**src/rtl/register_bank_pkg.sv**
```systemverilog
// Shared CPU datapath definitions for the architectural register file.
//   REG_W     : register / data width
//   REG_CNT   : number of architectural registers
//   reg_idx_t : register index type
//   R0..R7    : named register indices
package register_bank_pkg;

    localparam int unsigned REG_W   = 8;
    localparam int unsigned REG_CNT = 8;

    typedef logic [2:0] reg_idx_t;

    localparam reg_idx_t R0 = 3'd0;
    localparam reg_idx_t R1 = 3'd1;
    localparam reg_idx_t R2 = 3'd2;
    localparam reg_idx_t R3 = 3'd3;
    localparam reg_idx_t R4 = 3'd4;
    localparam reg_idx_t R5 = 3'd5;
    localparam reg_idx_t R6 = 3'd6;
    localparam reg_idx_t R7 = 3'd7;

endpackage : register_bank_pkg

```
**src/rtl/reg_cell.sv**
```systemverilog
// Single WIDTH-bit storage register with load enable.
//   clk   : clock, rising edge
//   rst_n : asynchronous active-low reset, clears q to 0
//   load  : when high, q takes d on the rising edge
//   d     : next value
//   q     : stored value
module reg_cell #(
    parameter int unsigned WIDTH = 8
) (
    input  logic             clk,
    input  logic             rst_n,
    input  logic             load,
    input  logic [WIDTH-1:0] d,
    output logic [WIDTH-1:0] q
);

    always_ff @(posedge clk or negedge rst_n) begin
        if (!rst_n) begin
            q <= '0;
        end else if (load) begin
            q <= d;
        end
    end

endmodule : reg_cell

```
**src/rtl/register_bank.sv**
```systemverilog
// General-purpose register file R0..R(DEPTH-1) for the 8-bit CPU datapath.
// One write port and one combinational read port share a single select.
//   clk      : clock, rising edge
//   rst_n    : asynchronous active-low reset, clears every register
//   data_in  : write data
//   reg_sel  : register index for both write and read
//   en       : write enable, active-high
//   data_out : contents of the selected register (no write-through bypass)
module register_bank
    import register_bank_pkg::*;
#(
    parameter int unsigned WIDTH = REG_W,
    parameter int unsigned DEPTH = REG_CNT,
    parameter int unsigned SEL_W = $clog2(REG_CNT)
) (
    input  logic             clk,
    input  logic             rst_n,
    input  logic [WIDTH-1:0] data_in,
    input  logic [SEL_W-1:0] reg_sel,
    input  logic             en,
    output logic [WIDTH-1:0] data_out
);

    logic [DEPTH-1:0] load;
    logic [WIDTH-1:0] cell_q [DEPTH];

    for (genvar i = 0; i < DEPTH; i++) begin : g_cell
        // One-hot write decode: only the selected cell loads.
        assign load[i] = en && (reg_sel == SEL_W'(i));

        reg_cell #(
            .WIDTH (WIDTH)
        ) u_cell (
            .clk   (clk),
            .rst_n (rst_n),
            .load  (load[i]),
            .d     (data_in),
            .q     (cell_q[i])
        );
    end

    // DEPTH:1 read mux; reads the registered value, so a write only shows after the edge.
    always_comb begin
        data_out = '0;
        for (int unsigned i = 0; i < DEPTH; i++) begin
            if (reg_sel == SEL_W'(i)) begin
                data_out = cell_q[i];
            end
        end
    end

endmodule : register_bank

```
**config.mk**
```make
export PLATFORM = asap7
export DESIGN_NAME = register_bank
export DESIGN_NICKNAME = d
export VERILOG_FILES = /design/src/rtl/register_bank_pkg.sv /design/src/rtl/reg_cell.sv /design/src/rtl/register_bank.sv
export SDC_FILE = /design/constraint.sdc
export NUM_CORES = 1
export LEC_CHECK = 0
export ABC_CLOCK_PERIOD_IN_PS = 193
export BUFFER_PORTS_ARGS = -buffer_cell BUFx2_ASAP7_75t_R
export CAP_MARGIN = 20
export CORE_MARGIN = 1
export CORE_UTILIZATION = 48
export CORNER = TC
export DETAILED_ROUTE_END_ITERATION = 10
export GPL_ROUTABILITY_DRIVEN = 0
export MAX_ROUTING_LAYER = M5
export PLACE_DENSITY = 0.71
export SKIP_CTS_REPAIR_TIMING = 1
export SYNTH_ARGS = -nofsm -noshare
export SYNTH_HDL_FRONTEND = slang
export SYNTH_SLANG_ARGS = --single-unit
```
**constraint.sdc**
```tcl
# times in ps, capacitances in fF
create_clock -name clk -period 193 [get_ports clk]
set_clock_uncertainty 15 [all_clocks]
set_input_delay 9.65 -clock clk [delete_from_list [all_inputs] [get_ports clk]]
set_output_delay 9.65 -clock clk [all_outputs]
set_load 1 [all_outputs]
```
# After elaboration in Yosys (flattened, before gate mapping)
# Cells that the tools add are included.
# W data, S select, Z words.
[word_totals]
wordCells = 32
reg_bits = 64
output_inout_bits = 8
[classes]
reduce_logical = 9
n_eq_ne = 7
mux = 8
[op_table]
columns = ["op", "n"]
rows = [
  ["$mux W8", 8],
  ["$eq A3 B3 Y1 const B", 4],
  ["$logic_and A1 B1 Y1", 8],
  ["$eq A3 B2 Y1 const B", 2],
  ["$eq A3 B1 Y1 const B", 1],
  ["$logic_not A3 Y1", 1],
]

# Longest topological paths before layout
# Gate-level depths: netlist of run 1.
[logic_depth]
word_depth = 9
ltp_mapped = 7
depth_no_buf = 4

# Modules after synthesis
# A second synthesis of run 1 with hierarchy kept.
[hier_totals]
cells_unflattened = 378
area_unflattened_um2 = 53.115
[modules_own_cells]
columns = ["module", "cells_per_inst", "seq_area_each_um2", "n_inst", "area_each_um2"]
rows = [
  ["reg_cell", 35, 3.033, 8, 5.380],
  ["register_bank", 98, 0.000, 1, 10.075],
]

# Worst setup path before layout of run 1
# OpenSTA, ideal clock, no wires.
[synth_path]
path_type = "in2reg"
from = "in reg_sel[1]"
to = "reg g_cell[2].u_cell.q[5]"
setup_ps = 18.8
setup_slack_ps = 12.5
cell_stages = 7
t_required_ps = 159.2
arrival_ps = 146.7
path_cell_list = "BUFx6f -> INVx2 -> OR4x1 -> BUFx6f -> BUFx6f -> NAND2x1 -> OA21x2"
[synth_between]
elab_chain_len = 2
[synth_lines]
columns = ["item", "line", "rtl"]
rows = [
  ["start: declaration", "register_bank.sv:19", "input logic [SEL_W-1:0] reg_sel,"],
  ["$eq A3 B2 Y1", "register_bank.sv:29", "assign load[i] = en && (reg_sel == SEL_W'(i));"],
  ["$logic_and A1 B1 Y1", "register_bank.sv:29", ""],
  ["end signal: assignment", "reg_cell.sv:19", "q <= '0;"],
  ["end signal: assignment", "reg_cell.sv:21", "q <= d;"],
  ["end: declaration", "reg_cell.sv:14", "output logic [WIDTH-1:0] q"],
]
# No other way between the ends.
# A chain may end at the register's enable or synchronous reset.

# Worst setup path after layout of run 1
[layout_path]
from = "reg g_cell[4].u_cell.q[7]"
to = "out data_out[7]"
[layout_between]
elab_chain_len = 4
[layout_lines]
columns = ["item", "line", "rtl"]
rows = [
  ["start: declaration", "reg_cell.sv:14", ""],
  ["start signal: assignment", "reg_cell.sv:19", ""],
  ["start signal: assignment", "reg_cell.sv:21", ""],
  ["$mux W8 (4 in a row)", "register_bank.sv:46", "if (reg_sel == SEL_W'(i)) begin"],
  ["end: declaration", "register_bank.sv:21", "output logic [WIDTH-1:0] data_out"],
]
# No other way between the ends.

==> results by group, run 1 <==
Outcome
  • Status: finished, violations left
  • Violated checks: setup timing

Power
  • P_leak: ~0.042 µW
  • VDD IR max: around 5000 µV
  • Pwr Density: around 17000 nW/µm²

Layout
  • Area Overhead vs Synth: 25.3%
  • Largest register FFs: 64
  • # diodes: 0
  • Most frequent cells in the layout: BUFx2 (66), DFFASRHQNx1 (64), TIEHIx1 (64), AO21x1 (60), INVx1 (42)
  • Design area: 61.7 µm²
  • Commonest non-fill, non-tap cell in the layout: BUFx2
  • Final #Nets: between 500 and 600
  • Register bank with the most flops: g_cell.u_cell.q
  • Share of cells above drive strength 1: 0.323
  • Top Registers: g_cell.u_cell.q x64

STA
  • Fin crit share: 1.40
  • Setup TNS: -578 ps
  • Final WS setup: -76.7 ps
  • Slew Limit Fails: 0
  • Final setup viols: 8
  • RSZ-0062 raised after global routing: true
  • Shortest period the worst path allows: between 200 and 300 ps
  • Final hold violation count: 0
  • Slew @ Worst Pin: roughly 66 ps
  • Slew Limit Headroom: 0.792
  • Fmax: 3710 MHz

Die
  • Die height: 12.1 µm
  • I/O pin cnt: 22
  • Std-Cell Rows: 37
  • Total die area: 147 µm²
  • Initial Util: 0.488
  • Core area: between 100 and 150 µm²
  • Die width: approximately 12 µm

Yosys
  • Top post-synthesis cells by area: DFFASRHQNx1 (49%), AO21x1 (11%), NOR2x1 (7.1%)
  • FF+latch count, synth: 64
  • Syn_area_per_cell: around 0.15 µm²
  • Yosys warns: 1
  • Synth top area share: 0.493
  • Netlist cell types: 23
  • Mapped Cells: 338
  • Sequential area share after synthesis: 0.493
  • Yosys top cell by area: DFFASRHQNx1
  • Post-Syn Area: 49.2 µm²

Placement
  • PortBufs: 21
  • Post-DP HPWL: around 670 µm
  • Placed cell area: about 57 µm²

Worst setup path
  • Worst path cell trace: NAND2x1 -> OA211x2 -> AO21x1 -> AO21x1 -> BUFx3
  • Reg-to-Reg Start: g_cell[4].u_cell.q[7]
  • Setup crit start kind: register
  • Critical Path Fanout Max: 2
  • Slowest cell on the critical path: DFFASRHQNx1
  • R2R depth: 4
  • Slowest stage delay, CP: 69 ps
  • Type of the worst setup path: reg -> out
  • RR Endpoint: g_cell[4].u_cell.q[7]
  • Worst EP arrival: about 250 ps
  • R2R Setup Slk: ~27 ps
  • CP required: roughly 170 ps
  • Endpoint class of the critical path: output port
  • Most common cell on crit path: AO21x1

Detailed routing
  • DRT iter0 DRCs: 125
  • Routed vias: about 3600
  • DRT Wirelength: ~1000 µm
  • DR WL/cell: approximately 1.8 µm
  • Drt pass-1 iters: 3
  • Via/cell ratio: ~6.3
  • DRC violations left: 0
  • DRT antenna net count: 0

CTS
  • Total clock sinks: 64
  • Total CTS buffers: 9
  • Clk root buf: BUFx2
  • Insertion delay to the later sink of the worst-skew pair: between 60 and 70 ps
  • TritonCTS clock tree: built
  • Worst-path clk slew: ~34 ps
  • H-tree level count: 3
  • Max Root-Sink Buffers: 2

Worst hold path
  • HP Class: in -> async

Global routing
  • First-pass GRT wire length: 1520 µm
  • GRT Util Overall: 0.106
  • Remaining global-route overflow: 0
  • Vias in the first global route: 3077
  • Pin count of the biggest net entering global routing: 29

Flow run
  • Max Cap Viol: 0
==> critical path: cells and delay by family (launching register included) <==
family,cells,cell delay [ps]
flops,1,69
compound gates,3,82
simple gates,1,11
buf+inv,1,20
==> through the flow <==
| stage | worst slack [ps] | instances | util | hold slack, ps | total power [µW] |
|---|---|---|---|---|---|
| after detailed placement | -14.1 | 506 | 0.562 | 6.70 | 799 |
| after global placement | -14.0 | 506 | 0.562 | 5.96 | 796 |
| after floorplan | 12.5 | 401 | - | -26.5 | 728 |
| final | -76.7 | 567 | 0.611 | 1.57 | 1070 |
| after global routing | -88.8 | 567 | 0.611 | 1.06 | 1110 |
| after CTS | -81.3 | 520 | 0.576 | -66.7 | 1040 |
==> synthesized netlist by cell type <==
library cell and instances:
DFFASRHQNx1 64, AO21x1 60, INVx1 42, NOR2x1 40, NAND2x1 24, AO221x1 16, OA21x2 16, BUFx6f 12
AND4x1 10, OA211x2 8, OAI21x1 8, OR2x2 8, BUFx2 7, AO21x2 4, BUFx3 4, AND3x1 3
OR4x1 3, AND2x2 2, BUFx12f 2, INVx2 2, AND2x4 1, NOR2x2 1, TIEHIx1 1
==> kinds of logic after synthesis <==
| kind of cell | synth area share |
|---|---|
| compound gates | 0.233 |
| buf+inv | 0.103 |
| flops | 0.493 |
| other cells | 0.000888 |
| simple gates | 0.170 |
==> per-layer routing <==
metal	GRT usage	routed length, µm	up-vias	share of wire
M1	-	-	1366	-
M2	0.193	396	2004	0.39
M3	0.162	507	177	0.50
M4	0.0204	78	26	0.078
M5	0.0239	22	0	0.022
M6	-	0	0	0
M7	-	0	-	0
==> report_power, final <==
group          switching [µW]  total [µW]  internal (µW)
clock                     138         245            107
sequential               57.2         498            440
combinational             139         326            187
total                     334        1070            735
==> worst max-delay path by stage <==
| stage | start | end | cells after the start |
|---|---|---|---|
| final | g_cell[4].u_cell.q[7] | data_out[7] | 5 |
| after global routing | g_cell[4].u_cell.q[7] | data_out[7] | 5 |
| after CTS | g_cell[4].u_cell.q[7] | data_out[7] | 5 |
| after detailed placement | reg_sel[0] | data_out[7] | 6 |
| after global placement | reg_sel[0] | data_out[7] | 6 |
| after floorplan | reg_sel[1] | g_cell[2].u_cell.q[5] | 7 |
==> final cells by class <==
cell class | count | area [µm²]
clock buffer | 12 | 1.21
clock inverter | 2 | 0.160
fill | 531 | 39.2
inverter | 44 | 1.95
multi-input combinational | 204 | 19.8
sequential | 64 | 24.3
tap | 74 | 2.16
tie | 64 | 2.80
timing repair buffer | 103 | 9.29
(Power assumes the default switching activity.)
==> inputs of run 2 (changes only) <==
--- a/constraint.sdc
+++ b/constraint.sdc
@@ -5,2 +5,2 @@
 set_output_delay 9.65 -clock clk [all_outputs]
-set_load 1 [all_outputs]
+set_load 0.5 [all_outputs]
==> run 2 against run 1 <==
Against the previous run:
- the flow still finishes with violations (setup timing)
- combinational power shrank 1%
- routed wire length grew 0.90%
- total power grew 2.3%
- final cell count shrank 1.1%
- sequential power is essentially flat
- design area shrank 0.61%
- highest routed layer unchanged
==> results by group, run 2 (synthesis gave the netlist of run 1 again) <==
Die
  • Initial Util: 0.488
  • Die width: 12.1 µm
  • Die height: approximately 12 µm
  • Total die area: roughly 150 µm²
  • I/O pin cnt: 22
  • Std-Cell Rows: 37
  • Core area: 101 µm²

STA
  • Final WS setup: -71.9 ps
  • Fin crit share: 1.37
  • Slew @ Worst Pin: slightly above 70 ps
  • Final hold violation count: 0
  • RSZ-0062 raised after global routing: true
  • Slew Limit Headroom: 0.778
  • Slew Limit Fails: 0
  • Fmax: around 3800 MHz
  • Final setup viols: 8
  • Shortest period the worst path allows: about 260 ps

Detailed routing
  • Routed vias: about 3600
  • Via/cell ratio: 6.43
  • M4 wire length: ~79 µm
  • DRT antenna net count: 0
  • DR WL/cell: approximately 1.8 µm
  • M3 routed WL: about 520 µm
  • DRC violations left: 0
  • DRT Wirelength: ~1000 µm
  • DRT iter0 DRCs: about 120
  • Drt pass-1 iters: 3
  • M2 wire length: 390 µm

Worst setup path
  • Setup crit start kind: register
  • Type of the worst setup path: reg -> out
  • Buf/Inv on CP: 1
  • Slowest cell on the critical path: DFFASRHQNx1
  • Endpoint class of the critical path: output port
  • Critical Path Fanout Max: 2
  • Most common cell on crit path: AO21x1
  • Worst path cell trace: NAND2x1 -> OA211x2 -> AO21x1 -> AO21x1 -> BUFx3
  • CP required: 168 ps
  • Worst EP arrival: about 240 ps
  • Slowest stage delay, CP: 67 ps
  • Top Family by Delay on Critical Path: compound AO/OA/AOI/OAI gates

Power
  • P_leak: approximately 0.041 µW
  • VDD IR max: a little over 6000 µV
  • Pwr Density: approximately 18000 nW/µm²

CTS
  • Total clock sinks: 64
  • Insertion delay to the later sink of the worst-skew pair: between 60 and 70 ps
  • Max Root-Sink Buffers: 2
  • Worst-path clk slew: between 30 and 40 ps
  • Clk root buf: BUFx2
  • TritonCTS clock tree: built
  • Total CTS buffers: 9
  • H-tree level count: 3

Placement
  • Post-DP HPWL: roughly 690 µm
  • PortBufs: 21
  • Worst slack at placement: -16.9 ps
  • Cells after DPL: 505

Layout
  • Final #Nets: approximately 500
  • # diodes: 0
  • Top Registers: g_cell.u_cell.q x64
  • Most frequent cells in the layout: DFFASRHQNx1 (64), TIEHIx1 (64), BUFx2 (62), AO21x1 (60), INVx1 (42)
  • Fin util: 0.608
  • Share of cells above drive strength 1: 0.314
  • Area Overhead vs Synth: 24.5%
  • Largest register FFs: between 60 and 70
  • Cell Count, Final, Fillers Out: approximately 560
  • Register bank with the most flops: g_cell.u_cell.q

Global routing
  • Remaining global-route overflow: 0
  • Pin count of the biggest net entering global routing: 33
  • First-pass GRT wire length: 1580 µm
  • Vias in the first global route: approximately 3100
  • GRT Util Overall: 0.109

Flow run
  • Max Cap Viol: 0

Worst hold path
  • HP Class: in -> reg

Outcome
  • Status: finished, violations left
  • Violated checks: setup timing
## run 2: changes by cell type in the layout (fill, tap and decap cells not counted), sizes merged
cell	delta
INV	-1
BUF	-5
## run 2: area by class of cell
type	instances	area, µm²
Clock inverter	1	0.0729
Fill cell	554	39.6
Timing Repair Buffer	96	8.69
Clock buffer	14	1.52
Sequential cell	64	24.3
Tie cell	64	2.80
Inverter	44	1.95
Tap cell	74	2.16
Multi-Input combinational cell	204	19.8
## run 2: per-layer routing
| metal | track usage | up-vias | part of all wire |
|---|---|---|---|
| M1 | - | 1353 | - |
| M2 | 0.204 | 2026 | 0.38 |
| M3 | 0.165 | 203 | 0.51 |
| M4 | 0.0132 | 28 | 0.078 |
| M5 | 0.0270 | 0 | 0.025 |
| M6 | - | 0 | 0 |
| M7 | - | - | 0 |
## run 2: stage by stage
step	area [µm²]	power, µW	hold WS, ps	setup TNS, ps
after detailed placement	56.6	800	6.64	-471
after global placement	56.6	795	6.93	-395
after floorplan	52.0	727	-26.5	0
after global routing	61.3	1130	1.22	-634
after CTS	58.2	1060	-67.1	-582
final	61.3	1090	3.35	-553
## run 2: path summary, 6_finish.rpt
path	start	endpoint	slack [ps]	cells after the start
max	g_cell[4].u_cell.q[5]	data_out[5]	-72	5
min	en	g_cell[0].u_cell.q[3]	3	5
max reg2reg	g_cell[4].u_cell.q[4]	g_cell[4].u_cell.q[4]	28	4
min reg2reg	g_cell[0].u_cell.q[1]	g_cell[0].u_cell.q[1]	54	2
max in group asynchronous	rst_n	g_cell[6].u_cell.q[5]	62	7
min in group asynchronous	rst_n	g_cell[1].u_cell.q[6]	10	6
## run 2: worst reg2reg max path, delay by kind of cell (launching register included)
family                 cells  stage delay [ps]
AO/OA/AOI/OAI              1               16
AND/OR/NAND/NOR            1               10
buffers and inverters      2               42
flip-flops                 1               70
## run 2: report_power, final
group          switching, µW  internal, µW
Combinational            137           185
Clock                    137           136
Sequential              57.7           440
==> inputs of run 3 (changes only) <==
ABC_AREA = 1   (was not set)
==> run 3 against run 2 <==
Against the previous run:
- the flow still finishes with violations (setup timing)
- first-iteration DRC count down 54%
- sequential cell count stayed put
- critical path depth up 1
- die area is 18% higher
- largest cell class is now multi-input combinational cells
- critical path type unchanged
==> results by group, run 3 <==
Outcome
  • Status: finished, violations left
  • Violated checks: setup timing

Yosys
  • Post-synthesis adder-cell area fraction: 0
  • Main synth FF type: DFFASRHQNx1
  • Post-Syn Area: approximately 60 µm²
  • Yosys warns: 1
  • Mapped Cells: 428
  • Xor-xnor portion of the synthesized cell area: 0
  • Count leader, synth: NAND2x1
  • Post-synth top cells: NAND2x1 (94), INVx1 (70), DFFASRHQNx1 (64), NAND3x1 (48)
  • Netlist cell types: 21
  • Syn_area_per_cell: around 0.14 µm²
  • Top post-synthesis cells by area: DFFASRHQNx1 (41%), NAND2x1 (14%), NAND3x1 (13%)
  • Synth top area share: 0.406
  • Compound-gate portion of the synthesized area: 0.114
  • FF+latch count, synth: between 60 and 70
  • Fraction of the mapped netlist area in simple logic gates: 0.360
  • Largest family of logic cells by synthesized area: simple AND/OR/NAND/NOR gates
  • Sequential area share after synthesis: 0.406
  • Asr flop ratio synth: 1.00
  • Yosys top cell by area: DFFASRHQNx1

Power
  • P_leak: 0.0474 µW
  • Pwr Density: 15200 nW/µm²
  • VDD IR max: 8400 µV

Layout
  • Largest register FFs: 64
  • Register bank with the most flops: g_cell.u_cell.q
  • Most frequent cells in the layout: NAND2x1 (94), DFFASRHQNx1 (64), TIEHIx1 (64), INVx1 (54), BUFx2 (49)
  • Area Overhead vs Synth: 19.9%
  • Final #Nets: about 580
  • # diodes: 0
  • Top Registers: g_cell.u_cell.q x64
  • Fill cells: about 650
  • Share of cells above drive strength 1: 0.250
  • Commonest non-fill, non-tap cell in the layout: NAND2x1

Die
  • Total die area: between 150 and 200 µm²
  • I/O pin cnt: 22
  • Initial Util: 0.485
  • Core area: roughly 120 µm²
  • Die width: between 10 and 15 µm
  • Std-Cell Rows: between 40 and 50
  • Die height: 13.2 µm

STA
  • Final hold violation count: 0
  • Final WS setup: -51.6 ps
  • Slew @ Worst Pin: 94.0 ps
  • RSZ-0062 raised after global routing: true
  • Fin crit share: 1.27
  • Slew Limit Fails: 0
  • Hold slack: 2.33 ps
  • Shortest period the worst path allows: around 240 ps
  • Fmax: 4090 MHz
  • Final setup viols: 8
  • Slew Limit Headroom: 0.706

Placement
  • Worst slack at placement: -21.6 ps
  • PortBufs: 21
  • Post-DP HPWL: 757 µm

Flow run
  • Max Cap Viol: 0

Global routing
  • GRT Util Overall: 0.0981
  • Remaining global-route overflow: 0
  • First-pass GRT wire length: 1670 µm
  • Pin count of the biggest net entering global routing: 28
  • Vias in the first global route: between 3000 and 4000

Detailed routing
  • Drt pass-1 iters: 3
  • DRC violations left: 0
  • Routed vias: approximately 3900
  • DRT antenna net count: 0
  • DRT iter0 DRCs: 53
  • M3 routed WL: around 510 µm
  • DR WL/cell: roughly 1.6 µm
  • M2 wire length: 440 µm
  • Via/cell ratio: 5.88
  • M4 wire length: 63 µm
  • DRT Wirelength: between 1000 and 1500 µm

CTS
  • Clk root buf: BUFx4
  • Total clock sinks: 64
  • H-tree level count: 3
  • Total CTS buffers: 9
  • Worst-path clk slew: around 20 ps
  • Insertion delay to the later sink of the worst-skew pair: 62 ps
  • Max Root-Sink Buffers: 2
  • TritonCTS clock tree: built

Worst setup path
  • Critical Path Fanout Max: 2
  • Setup crit start kind: register
  • Worst EP arrival: ~220 ps
  • CP required: between 150 and 200 ps
  • Type of the worst setup path: reg -> out
  • Endpoint class of the critical path: output port

Worst hold path
  • HP Class: in -> reg
run 3: cell count changes in the layout (fill, tap and decap cells not counted), sizes merged, moves of 10 or more:
cell   change
AND4      -10
AO21      -40
AO221     -16
INV       +31
NAND2     +75
NAND3     +48
OA21      -16
OAI21     +32
run 3: stage by stage:
stage | setup TNS, ps | utilization | power [µW] | instances | area (µm²)
2_1_floorplan | -2.91 | - | 727 | 491 | 62.7
3_3_place_gp | -277 | 0.540 | 777 | 599 | 66.5
3_5_place_dp | -353 | 0.540 | 782 | 599 | 66.5
4_1_cts | -477 | 0.553 | 1050 | 613 | 68.0
5_1_grt | -484 | 0.581 | 1130 | 655 | 71.6
6_report | -394 | 0.581 | 1090 | 655 | 71.6
run 3: power by group:
group | total [µW] | internal [µW] | leakage, µW | switching (µW)
Clock | 268 | 137 | 0.00182 | 130
Sequential | 446 | 416 | 0.0107 | 29.3
Combinational | 373 | 155 | 0.0349 | 217
Total | 1090 | 709 | 0.0474 | 377
run 3: cells by family (layout without fill, tap and decap cells):
logic type / count (synthesis) / count (layout)
DFF: 64 / 64
and+or+nand+nor: 198 / 198
buffers and inverters: 101 / 183
AOI/OAI and AO/OA: 64 / 64
other: 1 / 64
run 3: per-layer routing:
layer,GRT usage,vias to the layer above,part of all wire
M1,-,1526,-
M2,0.184,2156,0.43
M3,0.142,149,0.49
M4,0.0189,21,0.061
M5,0.0250,0,0.022
M6,-,0,0
M7,-,-,0
run 3: final cells by class:
cell class	instances	area (µm²)	share of cell area
multi-input combinational	262	28.3	0.395
sequential	64	24.3	0.339
timing repair buffer	93	8.63	0.121
inverter	76	3.69	0.0515
tie	64	2.80	0.0391
tap	82	2.39	0.0334
clock buffer	14	1.52	0.0212
run 3: worst paths after layout:
path	from	to	slack (ps)	depth (start not counted)
max	g_cell[0].u_cell.q[1]	data_out[1]	-52	6
min	data_in[6]	g_cell[1].u_cell.q[6]	2	5
max reg2reg	g_cell[0].u_cell.q[3]	g_cell[0].u_cell.q[3]	29	4
min reg2reg	g_cell[7].u_cell.q[7]	g_cell[7].u_cell.q[7]	57	2
max in group asynchronous	rst_n	g_cell[0].u_cell.q[2]	91	7
min in group asynchronous	rst_n	g_cell[5].u_cell.q[5]	5	6
run 3: worst max-delay path, stage by stage (launching register included):
cell	delay (ps)
DFFASRHQNx1	65
INVx1	18
NAND3x1	12
NAND2x1	15
NOR2x1	17
NAND2x1	14
BUFx3	17
